==> src/rtl/mc_ctrl.sv <==
// mc_ctrl: multi-cycle MIPS-subset control unit.
// Walks FETCH/DCD/EXE/MEM/WB (plus MDWAIT for multiply/divide) and drives
// the datapath enables and selects for the current state.
// Optional feature macro: MULDIV_EN adds mult/multu/div/divu, mfhi/mflo,
// the MDWAIT state and its cycle counter. Without it those instructions
// decode as illegal and MDStart/MDBusy are held at 0.
module mc_ctrl #(
  parameter int MD_CYCLES = 32,
  parameter int STATE_W   = 3
) (
  input  logic               clk,
  input  logic               rst,
  input  logic [5:0]         op,
  input  logic [5:0]         funct,
  input  logic               zero,
  output logic               PCWr,
  output logic [1:0]         NPCOp,
  output logic               IRWr,
  output logic               RFWr,
  output logic               DMWr,
  output logic [1:0]         ExtOp,
  output logic [3:0]         ALUOp,
  output logic               BSel,
  output logic [1:0]         A3Sel,
  output logic [1:0]         WDSel,
  output logic               MDStart,
  output logic               MDBusy,
  output logic               illegal,
  output logic [STATE_W-1:0] state
);

  typedef enum logic [2:0] {
    FETCH  = 3'd0,
    DCD    = 3'd1,
    EXE    = 3'd2,
    MEM    = 3'd3,
    WB     = 3'd4
`ifdef MULDIV_EN
    ,
    MDWAIT = 3'd5
`endif
  } state_t;

  typedef enum logic [3:0] {
    C_ILL,
    C_RALU,
    C_IALU,
    C_LW,
    C_SW,
    C_BEQ,
    C_BNE,
    C_J,
    C_JAL,
    C_JR,
    C_MD
  } cls_t;

  localparam logic [3:0] ALU_ADD = 4'd0;
  localparam logic [3:0] ALU_SUB = 4'd1;
  localparam logic [3:0] ALU_AND = 4'd2;
  localparam logic [3:0] ALU_OR  = 4'd3;
  localparam logic [3:0] ALU_SLT = 4'd4;
  localparam logic [3:0] ALU_SLL = 4'd5;
  localparam logic [3:0] ALU_SRL = 4'd6;

  state_t     state_q;
  state_t     state_d;
  cls_t       cls;
  logic [3:0] dec_alu;
  logic [1:0] dec_ext;
  logic       dec_bsel;
  logic [1:0] dec_wd;

  logic       pcwr_c;
  logic [1:0] npc_c;
  logic       irwr_c;
  logic       rfwr_c;
  logic       dmwr_c;
  logic [1:0] ext_c;
  logic [3:0] alu_c;
  logic       bsel_c;
  logic [1:0] a3_c;
  logic [1:0] wd_c;
  logic       ill_c;

`ifdef MULDIV_EN
  localparam logic [7:0] MD_LOAD = 8'(MD_CYCLES - 1);
  logic [7:0] md_cnt;
  logic       mdstart_c;
  logic       mdbusy_c;
`endif

  // Classify the instruction held in the IR and pick its ALU/extension/write-back settings
  always_comb begin
    cls      = C_ILL;
    dec_alu  = ALU_ADD;
    dec_ext  = 2'b00;
    dec_bsel = 1'b0;
    dec_wd   = 2'b00;
    case (op)
      6'h00: begin
        case (funct)
          6'h21: begin cls = C_RALU; dec_alu = ALU_ADD; end
          6'h23: begin cls = C_RALU; dec_alu = ALU_SUB; end
          6'h24: begin cls = C_RALU; dec_alu = ALU_AND; end
          6'h25: begin cls = C_RALU; dec_alu = ALU_OR;  end
          6'h2A: begin cls = C_RALU; dec_alu = ALU_SLT; end
          6'h00: begin cls = C_RALU; dec_alu = ALU_SLL; end
          6'h02: begin cls = C_RALU; dec_alu = ALU_SRL; end
          6'h08: cls = C_JR;
`ifdef MULDIV_EN
          6'h18, 6'h19, 6'h1A, 6'h1B: cls = C_MD;
          6'h10, 6'h12: begin cls = C_RALU; dec_wd = 2'b11; end
`endif
          default: cls = C_ILL;
        endcase
      end
      6'h0D: begin cls = C_IALU; dec_alu = ALU_OR;  dec_ext = 2'b00; dec_bsel = 1'b1; end
      6'h09: begin cls = C_IALU; dec_alu = ALU_ADD; dec_ext = 2'b01; dec_bsel = 1'b1; end
      6'h0A: begin cls = C_IALU; dec_alu = ALU_SLT; dec_ext = 2'b01; dec_bsel = 1'b1; end
      6'h0F: begin cls = C_IALU; dec_alu = ALU_ADD; dec_ext = 2'b10; dec_bsel = 1'b1; end
      6'h23: begin cls = C_LW;   dec_alu = ALU_ADD; dec_ext = 2'b01; dec_bsel = 1'b1; dec_wd = 2'b01; end
      6'h2B: begin cls = C_SW;   dec_alu = ALU_ADD; dec_ext = 2'b01; dec_bsel = 1'b1; end
      6'h04: begin cls = C_BEQ;  dec_alu = ALU_SUB; end
      6'h05: begin cls = C_BNE;  dec_alu = ALU_SUB; end
      6'h02: cls = C_J;
      6'h03: cls = C_JAL;
      default: cls = C_ILL;
    endcase
  end

  // Next-state and per-state control outputs; anything not set in a state stays 0
  always_comb begin
    state_d = state_q;
    pcwr_c  = 1'b0;
    npc_c   = 2'b00;
    irwr_c  = 1'b0;
    rfwr_c  = 1'b0;
    dmwr_c  = 1'b0;
    ext_c   = 2'b00;
    alu_c   = 4'd0;
    bsel_c  = 1'b0;
    a3_c    = 2'b00;
    wd_c    = 2'b00;
    ill_c   = 1'b0;
`ifdef MULDIV_EN
    mdstart_c = 1'b0;
    mdbusy_c  = 1'b0;
`endif
    case (state_q)
      FETCH: begin
        irwr_c  = 1'b1;
        pcwr_c  = 1'b1;
        state_d = DCD;
      end
      DCD: begin
        case (cls)
          C_J: begin
            pcwr_c  = 1'b1;
            npc_c   = 2'b10;
            state_d = FETCH;
          end
          C_JAL: begin
            pcwr_c  = 1'b1;
            npc_c   = 2'b10;
            rfwr_c  = 1'b1;
            a3_c    = 2'b10;
            wd_c    = 2'b10;
            state_d = FETCH;
          end
          C_JR: begin
            pcwr_c  = 1'b1;
            npc_c   = 2'b11;
            state_d = FETCH;
          end
          C_ILL: begin
            ill_c   = 1'b1;
            state_d = FETCH;
          end
          default: state_d = EXE;
        endcase
      end
      EXE: begin
        alu_c  = dec_alu;
        ext_c  = dec_ext;
        bsel_c = dec_bsel;
        case (cls)
          C_BEQ: begin
            pcwr_c  = zero;
            npc_c   = 2'b01;
            state_d = FETCH;
          end
          C_BNE: begin
            pcwr_c  = ~zero;
            npc_c   = 2'b01;
            state_d = FETCH;
          end
          C_LW, C_SW: state_d = MEM;
`ifdef MULDIV_EN
          C_MD: begin
            mdstart_c = 1'b1;
            state_d   = MDWAIT;
          end
`endif
          default: state_d = WB;
        endcase
      end
      MEM: begin
        if (cls == C_SW) begin
          dmwr_c  = 1'b1;
          state_d = FETCH;
        end else begin
          state_d = WB;
        end
      end
      WB: begin
        rfwr_c  = 1'b1;
        wd_c    = dec_wd;
        a3_c    = (cls == C_RALU) ? 2'b01 : 2'b00;
        state_d = FETCH;
      end
`ifdef MULDIV_EN
      MDWAIT: begin
        mdbusy_c = 1'b1;
        if (md_cnt == 8'd0) state_d = FETCH;
      end
`endif
      default: state_d = FETCH;
    endcase
  end

  // State register; reset parks the FSM in FETCH
  always_ff @(posedge clk or posedge rst) begin
    if (rst) state_q <= FETCH;
    else     state_q <= state_d;
  end

`ifdef MULDIV_EN
  // MDWAIT down-counter: loaded when the start pulse fires, leaves MDWAIT on reaching 0
  always_ff @(posedge clk or posedge rst) begin
    if (rst) begin
      md_cnt <= 8'd0;
    end else if (state_q == EXE && cls == C_MD) begin
      md_cnt <= MD_LOAD;
    end else if (state_q == MDWAIT && md_cnt != 8'd0) begin
      md_cnt <= md_cnt - 8'd1;
    end
  end

  assign MDStart = mdstart_c & ~rst;
  assign MDBusy  = mdbusy_c;
`else
  assign MDStart = 1'b0;
  assign MDBusy  = 1'b0;
`endif

  // Write enables and pulses are masked while reset is held, since FETCH would otherwise drive them
  assign PCWr    = pcwr_c & ~rst;
  assign IRWr    = irwr_c & ~rst;
  assign RFWr    = rfwr_c & ~rst;
  assign DMWr    = dmwr_c & ~rst;
  assign illegal = ill_c & ~rst;
  assign NPCOp   = npc_c;
  assign ExtOp   = ext_c;
  assign ALUOp   = alu_c;
  assign BSel    = bsel_c;
  assign A3Sel   = a3_c;
  assign WDSel   = wd_c;
  assign state   = STATE_W'(state_q);

endmodule

==> config.mk <==
export PLATFORM = asap7
export DESIGN_NAME = mc_ctrl
export DESIGN_NICKNAME = d
export VERILOG_FILES = /design/src/rtl/mc_ctrl.sv
export SDC_FILE = /design/constraint.sdc
export NUM_CORES = 1
export LEC_CHECK = 0
export ABC_CLOCK_PERIOD_IN_PS = 260
export BUFFER_PORTS_ARGS = -buffer_cell BUFx4_ASAP7_75t_R
export CAP_MARGIN = 10
export CORE_ASPECT_RATIO = 0.9
export CORE_UTILIZATION = 30
export CORNER = BC
export CTS_BUF_LIST = BUFx4_ASAP7_75t_R BUFx8_ASAP7_75t_R
export CTS_CLUSTER_DIAMETER = 40
export DETAILED_ROUTE_END_ITERATION = 8
export SLEW_MARGIN = 20
export SYNTH_ARGS = -nofsm -noshare
export SYNTH_HDL_FRONTEND = slang
export SYNTH_SLANG_ARGS = --single-unit
==> constraint.sdc <==
# times in ps, capacitances in fF
create_clock -name clk -period 260 [get_ports clk]
set_clock_uncertainty 15 [all_clocks]
set_input_delay 13 -clock clk [delete_from_list [all_inputs] [get_ports clk]]
set_output_delay 13 -clock clk [all_outputs]
set_load 3 [all_outputs]
==> impl_metrics.yaml, run 1 <==
global_route:
  grtUsageTotal_pct: 5.659
  grt_start_max_net_pins: 11
  grt_pass1_wl_um: 501
  grt_pass1_vias: 1151
  grt-ovfl-total: 0
detailed_routing:
  wl_m3_um: 131
  dr.pass1.iters: 3
  drt-vias-per-instance: 6.106
  drt_iter0_markers: 21
  via_count: 1215
  top_layer: "M5"
  ant_nets: 0
  routed_wirelength_um: 300
  wl_m4_um: 32
  drc: 0
  wl_m2_um: 121
  wl_per_cell_um: 1.508
logic_synthesis:
  yosysTopAreaCell: "DFFASRHQNx1"
  yosys-top-cells-count: "21 x INVx1, 10 x OR3x1, 9 x AND3x1"
  syn-cell-area_um2: 11.71
  synth.top_cell.area_share_pct: 9.714
  yosysMostFrequentCell: "INVx1"
  synth_area_leaders: "DFFASRHQNx1 9.7%, INVx1 7.8%, OR3x1 7.5%, AND3x1 6.7%, OR4x1 6.1%"
  ys_async_sr_fraction_pct: 100.0
  ys_warn_count: 1
  synthFlopType: "DFFASRHQNx1"
  ys_types: 31
  synth_seq_cells: 3
  avgSynthCellArea_um2: 0.09676
  ys_seq_area_share_pct: 9.714
  synthCells: 121
cts:
  h-tree-depth: 1
  clock_sinks: 3
  cts_resized: 0
  cts_tree: "built"
  clk_path_buf_depth: 2
  postCtsSetupBuffers: 0
  hold_buffers: 4
  cts-root-buf: "BUFx4"
  path_clk_slew_ps: 8
  cts_buffers: 3
  clk_latency_ps: 33
sta:
  clock.fmax_mhz: 4474
  setup_slack_ps: 36.46
  fin_crit_ps: 223.5
  drv_slew: 0
  fin_tns_setup_ps: 0
  worst_pin_slew_ps: 50.21
  timing.slew.headroom_pct: 84.31
  grt_setup_unrepaired: "no"
  finalHoldViolations: 0
  whs_ps: 0.8528
  setup-violations-final: 0
  period_share_pct: 85.98
placement:
  portBuffers: 34
  place_congestion: 0.5017
  post-dp-hpwl_um: 248.9
  pre_cts_ws_ps: 47.53
worst_setup_path:
  reg2reg_slack_ps: 98
  critPathArrivalTime_ps: 196
  path_class: "in -> out"
  setup.worst_path.end_class: "output pin"
  r2r-start: "state[0]"
  cp_max_fo: 9
  r2r_end: "state[2]"
  startpoint_type: "primary input"
  critPathRequiredTime_ps: 232
  reg2regPathDepth: 4
min_path:
  hp-class: "in -> async"
finish:
  largest_reg_flops: 3
  drive_gt1_share_pct: 41.40
  antenna_cells: 0
  utilization_pct: 44.31
  area_growth_pct: 40.22
  layout.nets: 173
status:
  status: "complete, no violations"
floorplan:
  core-area_um2: 37.05
  die_area_um2: 68.04
  initial_utilization_pct: 31.60
  die_h_um: 7.926
  dieWidth_um: 8.584
  ios: 38
  row_count: 21
power_and_ir_drop:
  ir_worst_vdd_mv: 1.704
  pwr_density_cell_mw_per_mm2: 11150
  p_total_w: 0.0001831
  p_leak_nw: 10.56
flow_run:
  drv_cap: 0
-- cell type report --
class,count,area (um^2)
Clock buffer,4,0.4082
Fill cell,226,20.63
Inverter,21,0.9185
Multi-Input combinational cell,85,8.704
Sequential cell,3,1.137
Tap cell,42,1.225
Tie cell,6,0.2624
Timing Repair Buffer,38,3.762
-- cells in the final DEF, fill, tap and decap left out, types with 4 or more instances in the layout --
cell type / count
AND3x1: 9
AND4x1: 6
AO21x1: 6
AOI21x1: 4
BUFx2: 4
BUFx4: 38
INVx1: 21
NAND2x1: 4
NOR2x1: 6
OA211x2: 4
OA21x2: 4
OR2x2: 4
OR3x1: 10
OR4x1: 7
-- how the worst max path moves through the flow --
stage | slack [ps] | start | end | cells after the start
after floorplan | 64 | op[3] | WDSel[1] | 8
after global placement | 50 | op[5] | RFWr | 8
after detailed placement | 48 | op[5] | RFWr | 8
after CTS | 37 | op[3] | RFWr | 9
after global routing | 30 | state[0] | RFWr | 5
final | 36 | op[3] | RFWr | 9
-- where the power goes --
part / leakage [nW] / switching (W) / internal, W / total (W)
combinational: 9.93 / 0.0000523 / 0.0000549 / 0.000107
sequential: 0.322 / 0.00000947 / 0.0000203 / 0.0000298
clock: 0.304 / 0.00000983 / 0.0000363 / 0.0000461
total: 10.6 / 0.0000716 / 0.000111 / 0.000183
-- metrics by stage --
| stage | area [um^2] | std cells |
|---|---|---|
| after floorplan | 11.88 | 125 |
| after global placement | 15.72 | 191 |
| after detailed placement | 15.72 | 191 |
| after CTS | 16.42 | 199 |
| after global routing | 16.42 | 199 |
| final | 16.42 | 199 |
-- per-layer routing --
| metal | vias to the layer above | global-route usage (%) |
|---|---|---|
| M7 | - | 0 |
| M6 | 0 | 0 |
| M5 | 0 | 1.477 |
| M4 | 18 | 3.081 |
| M3 | 76 | 10.15 |
| M2 | 634 | 12.86 |
| M1 | 487 | - |
-- worst max-delay path, stage by stage --
cell and delay (ps):
BUFx2 11, BUFx4 22, OR4x1 31, OR3x2 34
NOR2x2 10, OAI21x1 14, AND2x4 18, AO32x1 20
BUFx4 20
-- kinds of logic after synthesis --
| kind of cell | synth area share, % |
|---|---|
| and+or+nand+nor | 44.58 |
| other | 0.7472 |
| xor gates and xnor gates | 5.479 |
| DFF | 9.714 |
| adders and majority gates | 1.121 |
| AOI/OAI and AO/OA | 23.16 |
| buffers and inverters | 15.19 |
No activity file was read; power rests on OpenSTA's default activity.
==> run 2, diff against run 1 <==
--- a/config.mk
+++ b/config.mk
@@ -9,11 +9,12 @@
 export BUFFER_PORTS_ARGS = -buffer_cell BUFx4_ASAP7_75t_R
 export CAP_MARGIN = 10
 export CORE_ASPECT_RATIO = 0.9
-export CORE_UTILIZATION = 30
+export CORE_UTILIZATION = 40
 export CORNER = BC
 export CTS_BUF_LIST = BUFx4_ASAP7_75t_R BUFx8_ASAP7_75t_R
 export CTS_CLUSTER_DIAMETER = 40
 export DETAILED_ROUTE_END_ITERATION = 8
+export PLACE_DENSITY = 0.69
 export SLEW_MARGIN = 20
 export SYNTH_ARGS = -nofsm -noshare
 export SYNTH_HDL_FRONTEND = slang
==> run 2 against run 1 <==
Net effect:
- combinational power hardly changed
- core utilization is 15 points higher
- highest routed layer unchanged
- worst setup slack better by 0.17 ps
- maximum frequency barely moved
- register-to-register slack about the same
- final cell count decreased by 3.0%
- clock-buffer cell count unchanged
- critical endpoint unchanged
==> impl_metrics.yaml, run 2 (same netlist as run 1, synthesis figures left out) <==
worst_setup_path:
  crit_path_top_delay_cell: "OR3x2"
  startpoint_type: "primary input"
  setup.worst_path.end_class: "output pin"
  cp_cell_sequence: "BUFx2 -> BUFx4 -> OR4x1 -> OR3x2 -> NOR2x2 -> OAI21x1 -> AND2x4 -> AO32x1 -> BUFx4"
  critPathMostFrequentCell: "BUFx4"
  path_buf_inv: 3
  cp_max_fo: 9
  critPathRequiredTime_ps: 232
  critical-path-top-delay-family: "simple AND/OR/NAND/NOR gates"
  path_class: "in -> out"
  max_stage_delay_ps: 34
  critPathArrivalTime_ps: 195
detailed_routing:
  dr.pass1.iters: 2
  drc: 0
  via_count: 1189
  drt-vias-per-instance: 6.161
  routed_wirelength_um: 282
  drt_iter0_markers: 26
  ant_nets: 0
  wl_per_cell_um: 1.461
cts:
  cts-root-buf: "BUFx4"
  cts_tree: "built"
  clk_latency_ps: 33
  path_clk_slew_ps: 8
  h-tree-depth: 1
  cts_buffers: 3
  postCtsSetupBuffers: 0
  clk_path_buf_depth: 2
  clock_sinks: 3
global_route:
  use_m4_pct: 2.500
  grt_pass1_wl_um: 465
  grtUsageTotal_pct: 6.233
  grt_pass1_vias: 1126
  use_m3_pct: 11.79
  grt.busiest_layer: "M2"
  grt_start_max_net_pins: 11
  grt-ovfl-total: 0
  use_m2_pct: 14.33
floorplan:
  dieWidth_um: 7.702
  die_h_um: 7.132
  die_area_um2: 54.93
  core-area_um2: 27.56
  initial_utilization_pct: 42.49
  ios: 38
  row_count: 18
sta:
  grt_setup_unrepaired: "no"
  period_share_pct: 85.91
  worst_pin_slew_ps: 50.56
  drv_slew: 0
  clock.fmax_mhz: 4477
  timing.slew.headroom_pct: 84.20
  setup-violations-final: 0
  finalHoldViolations: 0
  fin_tns_setup_ps: 0
  fin_crit_ps: 223.4
min_path:
  hp-class: "in -> async"
placement:
  place_congestion: 0.4671
  portBuffers: 34
  post-dp-hpwl_um: 238
  place_area_um2: 15.54
finish:
  layout.nets: 173
  fin_area_um2: 16.24
  mostFrequentLayoutCell: "BUFx4"
  largest_reg_flops: 3
  drive_gt1_share_pct: 41.40
  area_growth_pct: 38.73
  antenna_cells: 0
  fillerInstances: 168
  final_cell_mix: "38 x BUFx4, 21 x INVx1, 10 x OR3x1"
status:
  status: "complete, no violations"
power_and_ir_drop:
  p_leak_nw: 10.56
  ir_worst_vdd_mv: 6.487
  pwr_density_cell_mw_per_mm2: 11250
flow_run:
  drv_cap: 0
==> run 2: routing by layer <==
layer  routed length (um)  vias to the layer above
M2                    110                      593
M5                     11                        0
M4                     30                       16
M7                      0                        -
M1                      -                      487
M6                      0                        0
M3                    129                       93
==> run 2: area by class of cell <==
class,count,area (um^2),area share [%]
Tie cell,6,0.2624,1.616
Inverter,21,0.9185,5.655
Clock buffer,4,0.4082,2.513
Timing Repair Buffer,38,3.762,23.16
Sequential cell,3,1.137,7.002
Multi-Input combinational cell,85,8.704,53.59
Tap cell,36,1.050,6.463
==> run 2: where the power goes <==
part,internal [W],switching [W]
Sequential,0.0000203,0.00000973
Clock,0.0000363,0.00000913
Combinational,0.0000549,0.0000524
Total,0.000111,0.0000713
==> run 2: worst register-to-register path, delay by kind of cell, from the launching register on <==
kind,cells,stage delay [ps]
and+or+nand+nor,3,68
DFF,1,56
AOI/OAI and AO/OA,1,11
==> run 2: repair_timing <==
| item | CTS | global route |
|---|---|---|
| hold endpoints to repair | 4 | 0 |
| hold buffers | 4 | 0 |
| resized for setup | 0 | 0 |
| endpoints found under the setup margin | 0 | 0 |
==> run 2: metrics by stage <==
stage	worst slack (ps)	util (%)	instances	hold WS, ps	total power, W
2_1_floorplan	63.64	-	125	-4.412	0.0001038
3_3_place_gp	49.97	56.40	185	12.35	0.0001355
3_5_place_dp	48.55	56.40	185	12.23	0.0001362
4_1_cts	37.68	58.94	193	1.038	0.0001832
5_1_grt	32.61	58.94	193	2.362	0.0001887
6_report	36.63	58.94	193	0.7755	0.0001828
==> run 2: final timing paths <==
kind                           from        to  slack (ps)  depth (start not counted)
max reg2reg                state[0]  state[2]          97                          4
min                             rst  state[2]         0.8                          4
min reg2reg                state[0]  state[2]          51                          2
max in group asynchronous       rst  state[1]         220                          4
min in group clk              op[3]  state[2]           6                          4
max                           op[3]      RFWr          37                          9
==> run 3, diff against run 2 <==
--- a/config.mk
+++ b/config.mk
@@ -5,6 +5,7 @@
 export SDC_FILE = /design/constraint.sdc
 export NUM_CORES = 1
 export LEC_CHECK = 0
+export ABC_AREA = 1
 export ABC_CLOCK_PERIOD_IN_PS = 260
 export BUFFER_PORTS_ARGS = -buffer_cell BUFx4_ASAP7_75t_R
 export CAP_MARGIN = 10
@@ -14,7 +15,7 @@
 export CTS_BUF_LIST = BUFx4_ASAP7_75t_R BUFx8_ASAP7_75t_R
 export CTS_CLUSTER_DIAMETER = 40
 export DETAILED_ROUTE_END_ITERATION = 8
-export PLACE_DENSITY = 0.69
+export PLACE_DENSITY = 0.68
 export SLEW_MARGIN = 20
 export SYNTH_ARGS = -nofsm -noshare
 export SYNTH_HDL_FRONTEND = slang
==> run 3 against run 2 <==
Net effect:
- power increased by 7.3%
- final cell count increased by 6.7%
- wire length decreased by 7.8%
- die area increased by 4.7%
- clock power about the same
- worst setup slack got worse by 11 ps
- first-iteration DRC count decreased by 54%
- clock-buffer cell count unchanged
- area after synthesis increased by 6.5%
- global-route usage decreased by 0.40 points
- critical path depth decreased by 3
==> impl_metrics.yaml, run 3 <==
status:
  status: "complete, no violations"
detailed_routing:
  drc: 0
  drt_iter0_markers: 12
  drt-vias-per-instance: 5.379
  wl_per_cell_um: 1.262
  wl_m2_um: 100
  routed_wirelength_um: 260
  wl_m4_um: 24
  via_count: 1108
  dr.pass1.iters: 2
  wl_m3_um: 122
  ant_nets: 0
logic_synthesis:
  ys_types: 26
  synth.top_cell.area_share_pct: 13.33
  yosys-top-cells-count: "26 x INVx1, 19 x NOR2x1, 13 x AND3x1"
  ys_async_sr_fraction_pct: 100.0
  syn-cell-area_um2: 12.47
  yosysMostFrequentCell: "INVx1"
  synthCells: 129
  synthFlopType: "DFFASRHQNx1"
  synth_area_leaders: "NOR2x1 13%, AND3x1 9.1%, INVx1 9.1%, DFFASRHQNx1 9.1%, NAND3x1 9.0%"
  avgSynthCellArea_um2: 0.09664
  yosysTopAreaCell: "NOR2x1"
  ys_warn_count: 1
  synth_seq_cells: 3
  ys_seq_area_share_pct: 9.123
sta:
  grt_setup_unrepaired: "no"
  finalHoldViolations: 0
  timing.slew.headroom_pct: 82.35
  drv_slew: 0
  fin_crit_ps: 234.7
  fin_tns_setup_ps: 0
  period_share_pct: 90.26
  setup-violations-final: 0
  clock.fmax_mhz: 4261
  worst_pin_slew_ps: 56.47
placement:
  place_congestion: 0.4809
  portBuffers: 34
  post-dp-hpwl_um: 234.9
finish:
  antenna_cells: 0
  utilization_pct: 58.19
  drive_gt1_share_pct: 36.90
  mostFrequentLayoutCell: "BUFx4"
  fillerInstances: 193
  largest_reg_flops: 3
  layout.nets: 184
  final_cell_mix: "38 x BUFx4, 26 x INVx1, 19 x NOR2x1"
  area_growth_pct: 39.65
floorplan:
  ios: 38
  die_area_um2: 57.52
  initial_utilization_pct: 41.67
  core-area_um2: 29.92
  die_h_um: 7.296
  row_count: 19
  dieWidth_um: 7.884
cts:
  clk_path_buf_depth: 2
  cts-root-buf: "BUFx4"
  postCtsSetupBuffers: 0
  cts_buffers: 3
  h-tree-depth: 1
  cts_tree: "built"
  hold_buffers: 2
  clk_latency_ps: 33
  path_clk_slew_ps: 7
  cts_resized: 0
  clock_sinks: 3
worst_setup_path:
  critPathRequiredTime_ps: 232
  crit_path_top_delay_cell: "DFFASRHQNx1"
  startpoint_type: "flip-flop"
  cp_cell_sequence: "INVx1 -> AND3x1 -> OA21x2 -> AO21x1 -> OA21x2 -> BUFx4"
  critPathMostFrequentCell: "OA21x2"
  critical-path-top-delay-family: "compound AO/OA/AOI/OAI gates"
  path_class: "reg -> out"
  max_stage_delay_ps: 47
  critPathArrivalTime_ps: 207
  path_buf_inv: 2
  setup.worst_path.end_class: "output pin"
  cp_max_fo: 10
min_path:
  hp-class: "in -> async"
global_route:
  grtUsageTotal_pct: 5.832
  grt_pass1_vias: 1118
  grt_pass1_wl_um: 440
  grt_start_max_net_pins: 11
  grt-ovfl-total: 0
flow_run:
  drv_cap: 0
power_and_ir_drop:
  pwr_density_cell_mw_per_mm2: 11260
  p_leak_nw: 11.06
  ir_worst_vdd_mv: 6.125
==> run 3: cell types whose count changed after synthesis, moves of 5 or more <==
cell,change
NAND2x1,+5
NOR2x1,+13
NAND3x1,+7
INVx1,+5
OR3x1,-9
OR4x1,-7
==> run 3: worst min-delay path: stages <==
cell,delay (ps)
BUFx2,10
BUFx4,17
BUFx2,13
INVx1,16
==> run 3: path summary, 6_finish.rpt <==
kind / slack [ps] / depth (start not counted) / to / startpoint
worst min register to register: 53 / 2 / state[0] / state[1]
worst max register to register: 95 / 5 / state[1] / state[0]
worst max-delay path: 25 / 6 / PCWr / state[1]
max in group asynchronous: 218 / 4 / state[1] / rst
min in group clk: 3 / 4 / state[1] / op[2]
worst min-delay path: 1 / 4 / state[2] / rst
==> run 3: stage by stage <==
stage | worst slack (ps) | area, um^2 | power [W] | hold slack, ps | cells
finish | 25.32 | 17.41 | 0.0001961 | 1.478 | 206
floorplan | 66.00 | 12.64 | 0.0001122 | -4.262 | 133
detailed placement | 54.40 | 16.85 | 0.0001509 | 13.63 | 200
CTS | 26.71 | 17.41 | 0.0001968 | 1.431 | 206
global route | 18.03 | 17.41 | 0.0002038 | 2.649 | 206
global placement | 56.05 | 16.85 | 0.0001499 | 13.55 | 200
==> run 3: cell families (layout without fill, tap and decap cells) <==
family          Yosys count  count (layout)  synth area share, %
flops                     3               3                9.123
simple gates             65              65                54.15
other cells               2               6               0.7018
buf+inv                  35              70                14.85
compound gates           24              24                21.17
==> run 3: area by class of cell <==
type,count,area [um^2],area share [%]
inverter,30,1.487,8.543
multi-input combinational,89,9.390,53.94
sequential,3,1.137,6.533
clock buffer,4,0.4082,2.345
tie,6,0.2624,1.508
tap,38,1.108,6.365
timing repair buffer,36,3.616,20.77
==> run 3: routing by layer <==
layer  global-route usage (%)  vias up  share of wire (%)
M4                      2.324       19                9.2
M1                          -      477                  -
M3                      11.77       56                 47
M7                          0        -                  0
M2                      12.37      556                 38
M5                      2.042        0                4.6
M6                          0        0                  0
==> run 3: where the power goes <==
group / leakage, nW / switching, W / total, W / internal (W)
clock network: 0.304 / 0.00000882 / 0.0000451 / 0.0000362
registers: 0.324 / 0.00000636 / 0.0000287 / 0.0000223
logic: 10.4 / 0.0000643 / 0.000122 / 0.0000580
total: 11.1 / 0.0000795 / 0.000196 / 0.000117
